### config.mk
export PLATFORM = ihp-sg13g2
export DESIGN_NAME = dcm_lock_sequencer_flat
export DESIGN_NICKNAME = d
export VERILOG_FILES = /design/src/rtl/dcm_lock_sequencer_pkg.sv /design/src/rtl/dcm_lock_sequencer_if.sv /design/src/rtl/dcm_lock_sequencer_sync_2ff.sv /design/src/rtl/dcm_lock_sequencer.sv /design/src/flat_wrapper.sv
export SDC_FILE = /design/constraint.sdc
export NUM_CORES = 1
export LEC_CHECK = 0
export ABC_CLOCK_PERIOD_IN_PS = 2400
export BUFFER_PORTS_ARGS = -buffer_cell sg13g2_buf_2
export CAP_MARGIN = 20
export CORE_UTILIZATION = 30
export CTS_CLUSTER_DIAMETER = 60
export CTS_CLUSTER_SIZE = 5
export DETAILED_ROUTE_END_ITERATION = 12
export SYNTH_ARGS = -nofsm -noshare
export SYNTH_HDL_FRONTEND = slang
export SYNTH_SLANG_ARGS = --single-unit
### constraint.sdc
create_clock -name clk -period 2.4 [get_ports clk]
set_clock_uncertainty 0.05 [all_clocks]
set_input_delay 0.72 -clock clk [delete_from_list [all_inputs] [get_ports clk]]
set_output_delay 0.72 -clock clk [all_outputs]
set_load 0.01 [all_outputs]
### src/rtl/dcm_lock_sequencer_pkg.sv
// Shared definitions for the DCM lock sequencer: state encodings seen on the
// status readback port and the retry counter width.
package dcm_lock_sequencer_pkg;

    localparam int RETRY_BITS = 4;
    localparam int STATE_BITS = 3;

    typedef enum logic [STATE_BITS-1:0] {
        ST_RST_ASSERT = 3'd0,
        ST_WAIT_LOCK  = 3'd1,
        ST_STABLE     = 3'd2,
        ST_RUN        = 3'd3,
        ST_FAULT      = 3'd4
    } seq_state_t;

    // DCM RST is held in both the deliberate reset window and the parked fault state.
    function automatic logic drives_dcm_rst(input seq_state_t s);
        return (s == ST_RST_ASSERT) || (s == ST_FAULT);
    endfunction

endpackage

### src/rtl/dcm_lock_sequencer_if.sv
// Control/status bundle between the lock sequencer and the board-level
// clocking logic (DCM RST/LOCKED, BUFGCE enable, status readback).
interface dcm_lock_sequencer_if
    import dcm_lock_sequencer_pkg::*;
#(
    parameter int NUM_DCM = 2
);
    logic                  restart;
    logic [NUM_DCM-1:0]    dcm_locked;
    logic                  dcm_rst;
    logic                  clk_ready;
    logic                  lock_fault;
    logic [RETRY_BITS-1:0] retry_count;
    logic [STATE_BITS-1:0] state;

    modport master (
        input  restart,
        input  dcm_locked,
        output dcm_rst,
        output clk_ready,
        output lock_fault,
        output retry_count,
        output state
    );

    modport slave (
        output restart,
        output dcm_locked,
        input  dcm_rst,
        input  clk_ready,
        input  lock_fault,
        input  retry_count,
        input  state
    );
endinterface

### src/rtl/dcm_lock_sequencer_sync_2ff.sv
// Two-flop synchroniser for one asynchronous LOCKED bit; clears to 0 so a
// reset never reports a lock that has not been re-observed.
module dcm_lock_sequencer_sync_2ff (
    input  logic clk,
    input  logic reset_n,
    input  logic d,
    output logic q
);
    logic meta_reg;
    logic sync_reg;

    always_ff @(posedge clk or negedge reset_n) begin
        if (!reset_n) begin
            meta_reg <= 1'b0;
            sync_reg <= 1'b0;
        end else begin
            meta_reg <= d;
            sync_reg <= meta_reg;
        end
    end

    assign q = sync_reg;
endmodule

### src/rtl/dcm_lock_sequencer.sv
// Supervises the DCM_SP clock generators: pulses RST, waits for and qualifies
// LOCKED, raises clk_ready, and retries a bounded number of times before parking.
module dcm_lock_sequencer
    import dcm_lock_sequencer_pkg::*;
#(
    parameter int NUM_DCM       = 2,
    parameter int CNT_BITS      = 20,
    parameter int RST_CYCLES    = 4,
    parameter int LOCK_TIMEOUT  = 320000,
    parameter int STABLE_CYCLES = 1024,
    parameter int MAX_RETRIES   = 3
) (
    input  logic                        clk,
    input  logic                        reset_n,
    dcm_lock_sequencer_if.master        bus
);
    localparam logic [CNT_BITS-1:0]   RST_LAST     = CNT_BITS'(RST_CYCLES - 1);
    localparam logic [CNT_BITS-1:0]   TIMEOUT_LAST = CNT_BITS'(LOCK_TIMEOUT - 1);
    localparam logic [CNT_BITS-1:0]   STABLE_LAST  = CNT_BITS'(STABLE_CYCLES - 1);
    localparam logic [RETRY_BITS-1:0] RETRY_LIMIT  = RETRY_BITS'(MAX_RETRIES);

    logic [NUM_DCM-1:0] locked_sync;
    logic               locked_s;

    genvar gi;
    generate
        for (gi = 0; gi < NUM_DCM; gi++) begin : g_sync
            dcm_lock_sequencer_sync_2ff u_sync (
                .clk     (clk),
                .reset_n (reset_n),
                .d       (bus.dcm_locked[gi]),
                .q       (locked_sync[gi])
            );
        end
    endgenerate

    assign locked_s = &locked_sync;

    seq_state_t            state_reg,       state_next;
    logic [CNT_BITS-1:0]   counter_reg,     counter_next;
    logic [RETRY_BITS-1:0] retry_count_reg, retry_count_next;
    logic                  dcm_rst_reg,     dcm_rst_next;
    logic                  clk_ready_reg,   clk_ready_next;
    logic                  lock_fault_reg,  lock_fault_next;
    logic                  retry_req;

    always_comb begin
        state_next       = state_reg;
        retry_count_next = retry_count_reg;
        retry_req        = 1'b0;

        if (bus.restart) begin
            state_next       = ST_RST_ASSERT;
            retry_count_next = '0;
        end else begin
            // Lock loss is tested before terminal count so it wins a same-cycle tie.
            case (state_reg)
                ST_RST_ASSERT: begin
                    if (counter_reg == RST_LAST)
                        state_next = ST_WAIT_LOCK;
                end
                ST_WAIT_LOCK: begin
                    if (locked_s)
                        state_next = ST_STABLE;
                    else if (counter_reg == TIMEOUT_LAST)
                        retry_req = 1'b1;
                end
                ST_STABLE: begin
                    if (!locked_s)
                        retry_req = 1'b1;
                    else if (counter_reg == STABLE_LAST)
                        state_next = ST_RUN;
                end
                ST_RUN: begin
                    if (!locked_s)
                        retry_req = 1'b1;
                end
                ST_FAULT: begin
                    state_next = ST_FAULT;
                end
                default: begin
                    state_next = ST_RST_ASSERT;
                end
            endcase

            if (retry_req) begin
                if (retry_count_reg == RETRY_LIMIT) begin
                    state_next = ST_FAULT;
                end else begin
                    state_next       = ST_RST_ASSERT;
                    retry_count_next = retry_count_reg + RETRY_BITS'(1);
                end
            end
        end

        counter_next = (bus.restart || (state_next != state_reg)) ?
                       '0 : counter_reg + CNT_BITS'(1);

        // Outputs are decoded from the next state so each one lands in its own flop.
        dcm_rst_next    = drives_dcm_rst(state_next);
        clk_ready_next  = (state_next == ST_RUN);
        lock_fault_next = (state_next == ST_FAULT);
    end

    always_ff @(posedge clk or negedge reset_n) begin
        if (!reset_n) begin
            state_reg       <= ST_RST_ASSERT;
            counter_reg     <= '0;
            retry_count_reg <= '0;
            dcm_rst_reg     <= 1'b1;
            clk_ready_reg   <= 1'b0;
            lock_fault_reg  <= 1'b0;
        end else begin
            state_reg       <= state_next;
            counter_reg     <= counter_next;
            retry_count_reg <= retry_count_next;
            dcm_rst_reg     <= dcm_rst_next;
            clk_ready_reg   <= clk_ready_next;
            lock_fault_reg  <= lock_fault_next;
        end
    end

    assign bus.dcm_rst     = dcm_rst_reg;
    assign bus.clk_ready   = clk_ready_reg;
    assign bus.lock_fault  = lock_fault_reg;
    assign bus.retry_count = retry_count_reg;
    assign bus.state       = state_reg;

endmodule

### src/flat_wrapper.sv
// flat-port wrapper written by rule: the top's interface ports become plain ports
module dcm_lock_sequencer_flat import dcm_lock_sequencer_pkg::*;
#(
    parameter int NUM_DCM       = 2,
    parameter int CNT_BITS      = 20,
    parameter int RST_CYCLES    = 4,
    parameter int LOCK_TIMEOUT  = 320000,
    parameter int STABLE_CYCLES = 1024,
    parameter int MAX_RETRIES   = 3
)
  (clk, reset_n, bus_restart, bus_dcm_locked, bus_dcm_rst, bus_clk_ready, bus_lock_fault, bus_retry_count, bus_state);
  dcm_lock_sequencer_if #(.NUM_DCM(NUM_DCM)) bus_i ();
  input  logic clk;
  input  logic reset_n;
  input wire logic [$bits(bus_i.restart)-1:0] bus_restart;
  input wire logic [$bits(bus_i.dcm_locked)-1:0] bus_dcm_locked;
  output wire logic [$bits(bus_i.dcm_rst)-1:0] bus_dcm_rst;
  output wire logic [$bits(bus_i.clk_ready)-1:0] bus_clk_ready;
  output wire logic [$bits(bus_i.lock_fault)-1:0] bus_lock_fault;
  output wire logic [$bits(bus_i.retry_count)-1:0] bus_retry_count;
  output wire logic [$bits(bus_i.state)-1:0] bus_state;
  assign bus_i.restart = bus_restart;
  assign bus_i.dcm_locked = bus_dcm_locked;
  assign bus_dcm_rst = bus_i.dcm_rst;
  assign bus_clk_ready = bus_i.clk_ready;
  assign bus_lock_fault = bus_i.lock_fault;
  assign bus_retry_count = bus_i.retry_count;
  assign bus_state = bus_i.state;
  dcm_lock_sequencer #(.NUM_DCM(NUM_DCM), .CNT_BITS(CNT_BITS), .RST_CYCLES(RST_CYCLES), .LOCK_TIMEOUT(LOCK_TIMEOUT), .STABLE_CYCLES(STABLE_CYCLES), .MAX_RETRIES(MAX_RETRIES)) u_core (.clk(clk), .reset_n(reset_n), .bus(bus_i));
endmodule
Word-level counts from Yosys, hierarchy flattened:

Index checks and enable logic that the tools add are counted.

* register bits: 34
* input port bits: 5
* output and inout port bits: 10

* add/sub/neg operators: 2
* equal/unequal tests: 12
* mux-type cells: 17
* reduce and logical (&&, ||, !) cells: 8

Operators with widths (number)
* 3-bit 2-to-1 mux: 7
* 20-bit by 1-bit adder with 20-bit output, second input constant: 1
* 20-bit by 10-bit equality test with 1-bit output, second input constant: 1
* 20-bit by 19-bit equality test with 1-bit output, second input constant: 1
* 20-bit by 2-bit equality test with 1-bit output, second input constant: 1
* 20-bit 2-to-1 mux: 1
* 3-bit case mux with 5 select lines: 1
* 4-bit 2-to-1 mux: 3
* 3-bit by 2-bit equality test with 1-bit output, second input constant: 3
* 3-bit equality test, second input constant: 2
* 3-bit zero test: 2
* 4-bit by 1-bit adder with 4-bit output, second input constant: 1
* 4-bit by 2-bit equality test with 1-bit output, second input constant: 1
* 1-bit 2-to-1 mux: 4
* 2-bit AND reduction: 2
* 3-bit by 1-bit equality test with 1-bit output, second input constant: 1
* 3-bit != test: 1
* 1-bit logical OR: 2
* 2-bit != test, second input constant: 1
* 1-bit case mux with 2 select lines: 1
* 2-bit nonzero test: 1
* 2-bit OR reduction: 1

Longest topological paths before layout:

Gate-level depths: netlist of run 1.

* depth after elaboration: 10
* mapped depth: 7
* gate-level depth less buffers: 6

Cells and area by module:

From an unflattened synthesis of run 1, not the netlist that was laid out.

* cell total of the unflattened synthesis: 162
* area, all modules: 2879.5 µm²

Modules (own cells, without submodules)
* dcm_lock_sequencer: times used 1, cells each 158, area an instance 2683.5 µm², sequential area each 1420.7 µm²
* dcm_lock_sequencer_sync_2ff: times used 2, cells each 2, area an instance 98.0 µm², sequential area each 98.0 µm²

Worst setup path before layout of run 1:

OpenSTA, ideal clock, no wires.

* kind: input port to flip-flop
* from: in bus_restart
* to: reg u_core.counter_reg[10]
* library setup time: 0.130 ns
* arrival time: 1.389 ns
* path slack: 0.831 ns
* stages: 5
* path buffers: 2
* cells stage by stage: buf_1 or4_1 o21ai_1 buf_2 nor4_1

* word-level cells in the longest chain between the ends: 4

RTL lines
* from (decl): RTL line flat_wrapper.sv:15 `input wire logic [$bits(bus_i.restart)-1:0] bus_restart;`
* 3-bit 2-to-1 mux: RTL line dcm_lock_sequencer.sv:52 `if (bus.restart) begin`
* 3-bit != test: RTL line dcm_lock_sequencer.sv:96 `counter_next = (bus.restart || (state_next != state_reg)) ?`
* 1-bit logical OR (*): RTL line dcm_lock_sequencer.sv:96
* 20-bit 2-to-1 mux (*): RTL line dcm_lock_sequencer.sv:96
* named net u_core.counter_next[10]: RTL line dcm_lock_sequencer.sv:40 `logic [CNT_BITS-1:0] counter_reg, counter_next;`
* to (signal assigned): RTL line dcm_lock_sequencer.sv:115 `counter_reg <= counter_next;`
* to (decl): RTL line dcm_lock_sequencer.sv:40

Mark *: on every way through the listed nets, which the timed path passes. The rest lies on a longest branch.
A chain may end at the register's enable or synchronous reset.

Worst setup path after layout of run 1:

* from: reg u_core.counter_reg[0]
* to: reg u_core.counter_reg[15]

* word-level cells in the longest chain between the ends: 10

RTL lines
* 20-bit by 19-bit equality test with 1-bit output: RTL line dcm_lock_sequencer.sv:65 `else if (counter_reg == TIMEOUT_LAST)`
* 1-bit 2-to-1 mux: RTL line dcm_lock_sequencer.sv:65
* 1-bit 2-to-1 mux: RTL line dcm_lock_sequencer.sv:63 `if (locked_s)`
* 1-bit case mux with 2 select lines: RTL line dcm_lock_sequencer.sv:57 `case (state_reg)`
* 1-bit 2-to-1 mux: RTL line dcm_lock_sequencer.sv:52
* 3-bit 2-to-1 mux: RTL line dcm_lock_sequencer.sv:86 `if (retry_req) begin`
* 3-bit 2-to-1 mux: RTL line dcm_lock_sequencer.sv:52
* 3-bit != test: RTL line dcm_lock_sequencer.sv:96
* 1-bit logical OR: RTL line dcm_lock_sequencer.sv:96
* 20-bit 2-to-1 mux (*): RTL line dcm_lock_sequencer.sv:96
* named net u_core.counter_next[15]: RTL line dcm_lock_sequencer.sv:40

Mark *: on every way through the listed nets, which the timed path passes. The rest lies on a longest branch. The select of a mux whose other input is x is not followed.

==> out/results.ini, run 1 <==
[run_status]
status=completed

[cells_and_area]
fin_area_um2=3159
drive_gt1_share_pct=13.90
fin_cells=187
largest_reg_flops=20
layout.nets=187
syn_to_final_growth_pct=10.47
antenna_cells=0

[route]
drc=0
viasPerCell=6.428
dr.first_iter.drc_count=39
dr.pass1.iters=4
postRouteAntennaNets=0
wl_per_cell_um=24.03
drt_wl_total_um=4494
vias=1202

[timing]
maxSlewViolCount=0
slew_headroom_pct=87.16
rsz0062_at_grt=false
worst_pin_slew_ns=0.3221
holdWs_ns=0.1449
drv_fanout=0
tns_ns=0
max_freq_ghz=0.5419
layout_min_cycle_time_ns=1.845
finalHoldViolations=0
period_share_pct=76.88
setup_violations=0

[job]
cap_violations=0

[global_route]
grt_pass1_vias=1249
antenna_found_initial=0
grtUsageTotal_pct=3.840
gr-total-overflow=0
grt_first_pass_wirelength_um=7380
grt_max_degree=9

[clock_tree]
clk_latency_ns=0.22
h-tree-depth=3
cts_resized=0
cts_setup_buffers=0
cts_root_buffer=buf_4
numCtsBuffers=9
cts.hold.buffers_added=0
numClockSinks=33
clkSlewWorstSetupHoldPaths_ns=0.04
cts_tree=done
cts.path.max_buffers=2

[worst_setup_path]
crit_type=reg -> reg
cpPeakStageDelay_ns=0.31
slowest_stage=or4_1
start_kind=flop
endpoint_kind=flop
worstPathArrival_ns=1.88
required_ns=2.44
crit_chain=and4_1 > nand3_1 > or4_1 > o21ai_1 > buf_1 > nor4_1
path_max_fanout=8

[pwr]
power.density_nw_per_um2=340.4
ir_worst_vdd_mv=3.072
p_leak_uw=0.3803
power_uw=1075

[place]
post-dp-hpwl_um=3228
placedCellCount=171
port_buffers=14
place_area_um2=2990
routabilityCongestion=0.4743

[yosys]
syn_area_um2=2859
synth_top_cell_by_area=dfrbpq_1
yosysSeqAreaShare_pct=56.54
syn_inst=155
ys_ff_latch=33
yosysUniqueCellTypes=24
synth_common_cells=33 x dfrbpq_1, 22 x nor2_1, 11 x nor4_1, 11 x xor2_1, 10 x xnor2_1
synth.avg_cell_area_um2=18.45
synth_area_leaders=dfrbpq_1 57%, nor2_1 5.6%, xor2_1 5.6%
post-synth-top-count-cell=dfrbpq_1
syn-num-nets=160
synth_flop_cell=dfrbpq_1
synth_top_area_share_pct=56.54
yosysWarnings=1

[die]
fp.coreArea_um2=9163
tapCellCount=0
initial_core_util_pct=31.21
die_y_um=132.6
die_x_um=132.6
rows=25
dieArea_um2=17590
ios=15

[min_path]
hold_class=reg -> reg

## placed cells by master (no fill, tap or decap), drive strengths merged, types with 4 or more instances in the layout
cell type / netlist / layout
nand2: 10 / 10
nor2: 22 / 22
a21oi: 5 / 5
nand4: 9 / 9
buf: 5 / 30
o21ai: 6 / 6
nor3: 5 / 5
xor2: 11 / 11
nand3: 6 / 6
and2: 4 / 4
xnor2: 10 / 10
inv: 6 / 13
nor4: 11 / 11
dfrbpq: 33 / 33
## report_power, final
group          switching [µW]  internal [µW]
clock network             137            146
logic                    24.0           12.0
registers                5.11            751
total                     166            909
## cell type report
class | instances | area (µm²)
Inverter | 6 | 32.66
Clock buffer | 9 | 130.6
Multi-Input combinational cell | 111 | 1163
Fill cell | 620 | 6004
Clock inverter | 7 | 38.10
Timing Repair Buffer | 21 | 177.8
Sequential cell | 33 | 1617
## stage by stage
step                      setup WS, ns  util (%)
after detailed placement        0.5610     32.63
final                           0.5548     34.48
after CTS                       0.5560     34.48
after global routing            0.4011     34.48
after global placement          0.6038     32.63
after floorplan                 0.8309         -
## worst paths after layout
check                           cells past startpoint                        startpoint  slack [ns]                   endpoint
worst max register to register                      6             u_core.counter_reg[0]        0.55     u_core.counter_reg[15]
worst max-delay path                                6             u_core.counter_reg[0]        0.55     u_core.counter_reg[15]
max in group asynchronous                           2                           reset_n        1.33     u_core.counter_reg[19]
min in group asynchronous                           1                           reset_n        0.66      u_core.counter_reg[0]
worst min register to register                      0  u_core.g_sync[1].u_sync.meta_reg        0.14  u_core.g_sync[1].u_sync.q
worst min-delay path                                0  u_core.g_sync[1].u_sync.meta_reg        0.14  u_core.g_sync[1].u_sync.q
## cells by family after synthesis
family	synth area share, %
simple gates	25.70
buf+inv	2.792
xor+xnor	10.66
mux	0.6345
compound gates	3.680
flops	56.54
## per-layer routing
layer   vias to the layer above  track usage (%)  routed length (µm)
Metal5                        -                0                   0
Metal4                        0                0                 148
Metal3                       23            6.480                2084
Metal2                      549            9.188                2261
Metal1                      630                -                   -
## critical path: cells and delay by family (launching register included)
kind | cells | cell delay (ns)
AO/OA/AOI/OAI | 1 | 0.31
buffers and inverters | 1 | 0.24
flip-flops | 1 | 0.22
AND/OR/NAND/NOR | 4 | 0.90
(Power assumes the default switching activity.)
==> run 2: changes to the inputs <==
--- a/config.mk
+++ b/config.mk
@@ -5,7 +5,8 @@
 export SDC_FILE = /design/constraint.sdc
 export NUM_CORES = 1
 export LEC_CHECK = 0
-export ABC_CLOCK_PERIOD_IN_PS = 2400
+export ABC_AREA = 1
+export ABC_CLOCK_PERIOD_IN_PS = 1900
 export BUFFER_PORTS_ARGS = -buffer_cell sg13g2_buf_2
 export CAP_MARGIN = 20
 export CORE_UTILIZATION = 30
==> constraint.sdc (replaced) <==
create_clock -name clk -period 1.9 [get_ports clk]
set_clock_uncertainty 0.05 [all_clocks]
set_input_delay 0.57 -clock clk [delete_from_list [all_inputs] [get_ports clk]]
set_output_delay 0.57 -clock clk [all_outputs]
set_load 0.01 [all_outputs]
==> run 2 against run 1 <==
Sequential power up 33%; utilization up 1.1 points; area after synthesis rose by 0.32%; worst setup slack lost 0.39 ns; wire length shrank 4.9%; first-iteration DRC count grew 5.1%; via count fell by 1.2%; synthesized cell count up 12%; sequential cell count unchanged; die area grew 0.23%; count of clock-buffer cells in the layout stayed put; hold slack improved by 0.0012 ns; critical path type unchanged; critical endpoint is now u_core.counter_reg[17]; largest cell class unchanged; largest power group unchanged.
==> out/results.ini, run 2 <==
[run_status]
status=completed

[yosys]
syn-num-nets=179  ; +12%
yosysUniqueCellTypes=19  ; -21%
synth_area_leaders=dfrbpq_1 56%, xnor2_1 6.6%, nor2_1 5.8%
synth_flop_cell=dfrbpq_1
ys_ff_latch=33  ; unchanged
synth_top_area_share_pct=56.36  ; -0.18 points
yosysSeqAreaShare_pct=56.36  ; -0.18 points
synth_common_cells=33 x dfrbpq_1, 23 x nor2_1, 22 x inv_1, 22 x nand2_1, 13 x xnor2_1
post-synth-top-count-cell=dfrbpq_1
syn_inst=174  ; +12%
synth_top_cell_by_area=dfrbpq_1
yosysWarnings=1  ; unchanged
synth.avg_cell_area_um2=16.49  ; -11%
syn_area_um2=2869  ; +0.32%

[min_path]
whs_path_depth=0  ; unchanged
hold_class=reg -> reg
min_to=u_core.g_sync[0].u_sync.q
worstHoldStart=u_core.g_sync[0].u_sync.meta_reg

[clock_tree]
cts.path.max_buffers=2  ; unchanged
clk_latency_ns=0.22  ; about the same
clkSlewWorstSetupHoldPaths_ns=0.04  ; about the same
cts_tree=done
h-tree-depth=3  ; unchanged
cts_root_buffer=buf_4
numClockSinks=33  ; unchanged
numCtsBuffers=9  ; unchanged

[route]
drt_wl_total_um=4273  ; -4.9%
vias=1187  ; -1.2%
postRouteAntennaNets=0  ; unchanged
wl_per_cell_um=19.69  ; -18%
viasPerCell=5.470  ; -15%
dr.first_iter.drc_count=41  ; +5.1%
drc=0  ; unchanged
dr.pass1.iters=4  ; unchanged

[timing]
drv_fanout=0  ; unchanged
tns_ns=0  ; unchanged
finalHoldViolations=0  ; unchanged
rsz0062_at_grt=false
max_freq_ghz=0.5772  ; +6.5%
fin_ws_ns=0.1674  ; -0.3874 ns
maxSlewViolCount=0  ; unchanged
period_share_pct=91.19  ; +14 points
worst_pin_slew_ns=0.2382  ; -0.08387 ns
layout_min_cycle_time_ns=1.733  ; -0.1126 ns
slew_headroom_pct=90.50  ; +3.3 points
setup_violations=0  ; unchanged

[die]
die_x_um=132.8  ; +0.12%
fp.coreArea_um2=9208  ; +0.50%
tapCellCount=0  ; unchanged
rows=25  ; unchanged
die_y_um=132.8  ; +0.12%
dieArea_um2=17630  ; +0.23%
initial_core_util_pct=31.15  ; -0.055 points
ios=15  ; unchanged

[global_route]
grt_first_pass_wirelength_um=6962  ; -5.7%
gr-total-overflow=0  ; unchanged
antenna_found_initial=0  ; unchanged
grt_max_degree=9  ; unchanged
grt_pass1_vias=1228  ; -1.7%
grtUsageTotal_pct=3.690  ; -0.15 points

[pwr]
ir_worst_vdd_mv=3.172  ; +3.3%
p_leak_uw=0.3822  ; +0.52%
power.density_nw_per_um2=446.3  ; +31%

[cells_and_area]
mostFrequentLayoutCells=33 x dfrbpq_1, 29 x inv_1, 23 x nor2_1, 21 x nand2_1, 15 x buf_2
multi_input_area_um2=1114  ; -4.2%
seq_area_um2=1617  ; unchanged
syn_to_final_growth_pct=14.29
antenna_cells=0  ; unchanged
post-route-util_pct=35.61  ; +1.1 points
fill_cells=595  ; -4.0%
fin_area_um2=3279  ; +3.8%
final_common_cell=dfrbpq_1
largest_reg_flops=20  ; unchanged
layout.nets=217  ; +16%
drive_gt1_share_pct=14.75  ; +0.84 points

[job]
cap_violations=0  ; unchanged

[worst_setup_path]
critPathTopFamily=simple AND/OR/NAND/NOR gates
path_max_fanout=8  ; unchanged
crit_chain=nand3_1 > nor3_2 > nand4_1 > buf_1 > nor2_1 > nand2_1 > nand2_1 > nand3_1 > nand2_1 > nand2_1 > nand2_1 > nand2_1 > nand2_2 > buf_4 > nor2_1
cpPeakStageDelay_ns=0.22  ; -0.09 ns
slowest_stage=dfrbpq_1
reg2reg_from=u_core.counter_reg[0]
crit_type=reg -> reg
path_buf_inv=2  ; +1
reg2reg_depth=15  ; +9
worstPathArrival_ns=1.79  ; -0.09 ns
timing.rr.end=u_core.counter_reg[17]
regToRegSetupSlack_ns=0.17  ; -0.39 ns
start_kind=flop
crit_top_cell=nand2_1
endpoint_kind=flop
required_ns=1.95  ; -0.49 ns

[place]
dp_worst_setup_slack_ns=0.04013  ; -0.5208 ns
place_area_um2=3094  ; +3.5%
routabilityCongestion=0.4652  ; -1.9%
port_buffers=14  ; unchanged
post-dp-hpwl_um=3268  ; +1.2%

==> run 2: stage by stage <==
stage                     hold WS, ns  power, µW  std cells
final                          0.1461       1463        217
after global routing           0.1538       1520        217
after CTS                      0.1468       1475        216
after detailed placement       0.1342       1122        200
after global placement         0.1339       1122        200
after floorplan                0.1336       1071        174
==> run 2: final cells by class <==
cell class / count / area share [%]
Clock buffer: 9 / 3.985
Clock inverter: 7 / 1.162
Inverter: 22 / 3.652
Multi-Input combinational cell: 116 / 33.98
Sequential cell: 33 / 49.31
Timing Repair Buffer: 30 / 7.914
==> run 2: routing by layer <==
layer | vias up | routed length, µm | track usage, %
Metal5 | - | 12 | 0
Metal4 | 2 | 135 | 0.1068
Metal3 | 18 | 1975 | 6.338
Metal2 | 497 | 2148 | 8.569
Metal1 | 670 | - | -
==> run 2: worst max-delay path by stage <==
stage / start / depth (start not counted) / endpoint / slack (ns)
after floorplan: u_core.counter_reg[0] / 9 / u_core.counter_reg[18] / 0.17
after global placement: u_core.counter_reg[0] / 14 / u_core.counter_reg[19] / 0.06
after detailed placement: u_core.counter_reg[0] / 14 / u_core.counter_reg[17] / 0.04
after CTS: u_core.counter_reg[0] / 14 / u_core.counter_reg[17] / 0.01
after global routing: u_core.counter_reg[0] / 15 / u_core.counter_reg[17] / 0.008
final: u_core.counter_reg[0] / 15 / u_core.counter_reg[17] / 0.17
==> run 2: logic make-up (layout without fill, tap and decap cells) <==
kind of cell / Yosys count / after routing / synth area share, %
compound gates: 9 / 9 / 2.846
xor+xnor: 16 / 16 / 8.096
buf+inv: 25 / 68 / 4.934
flops: 33 / 33 / 56.36
simple gates: 91 / 91 / 27.77
==> run 2: repair_timing <==
action                                  CTS  global route
endpoints found under the setup margin    0            18
setup buffers                             0             1
hold buffers                              0             0
hold endpoints to repair                  0             0
gates resized for setup                   0             2
==> run 2: power by group <==
group,switching (µW),internal (µW),total [µW]
clock network,167,184,352
logic,60.9,44.6,105
registers,19.4,987,1010
total,248,1220,1460
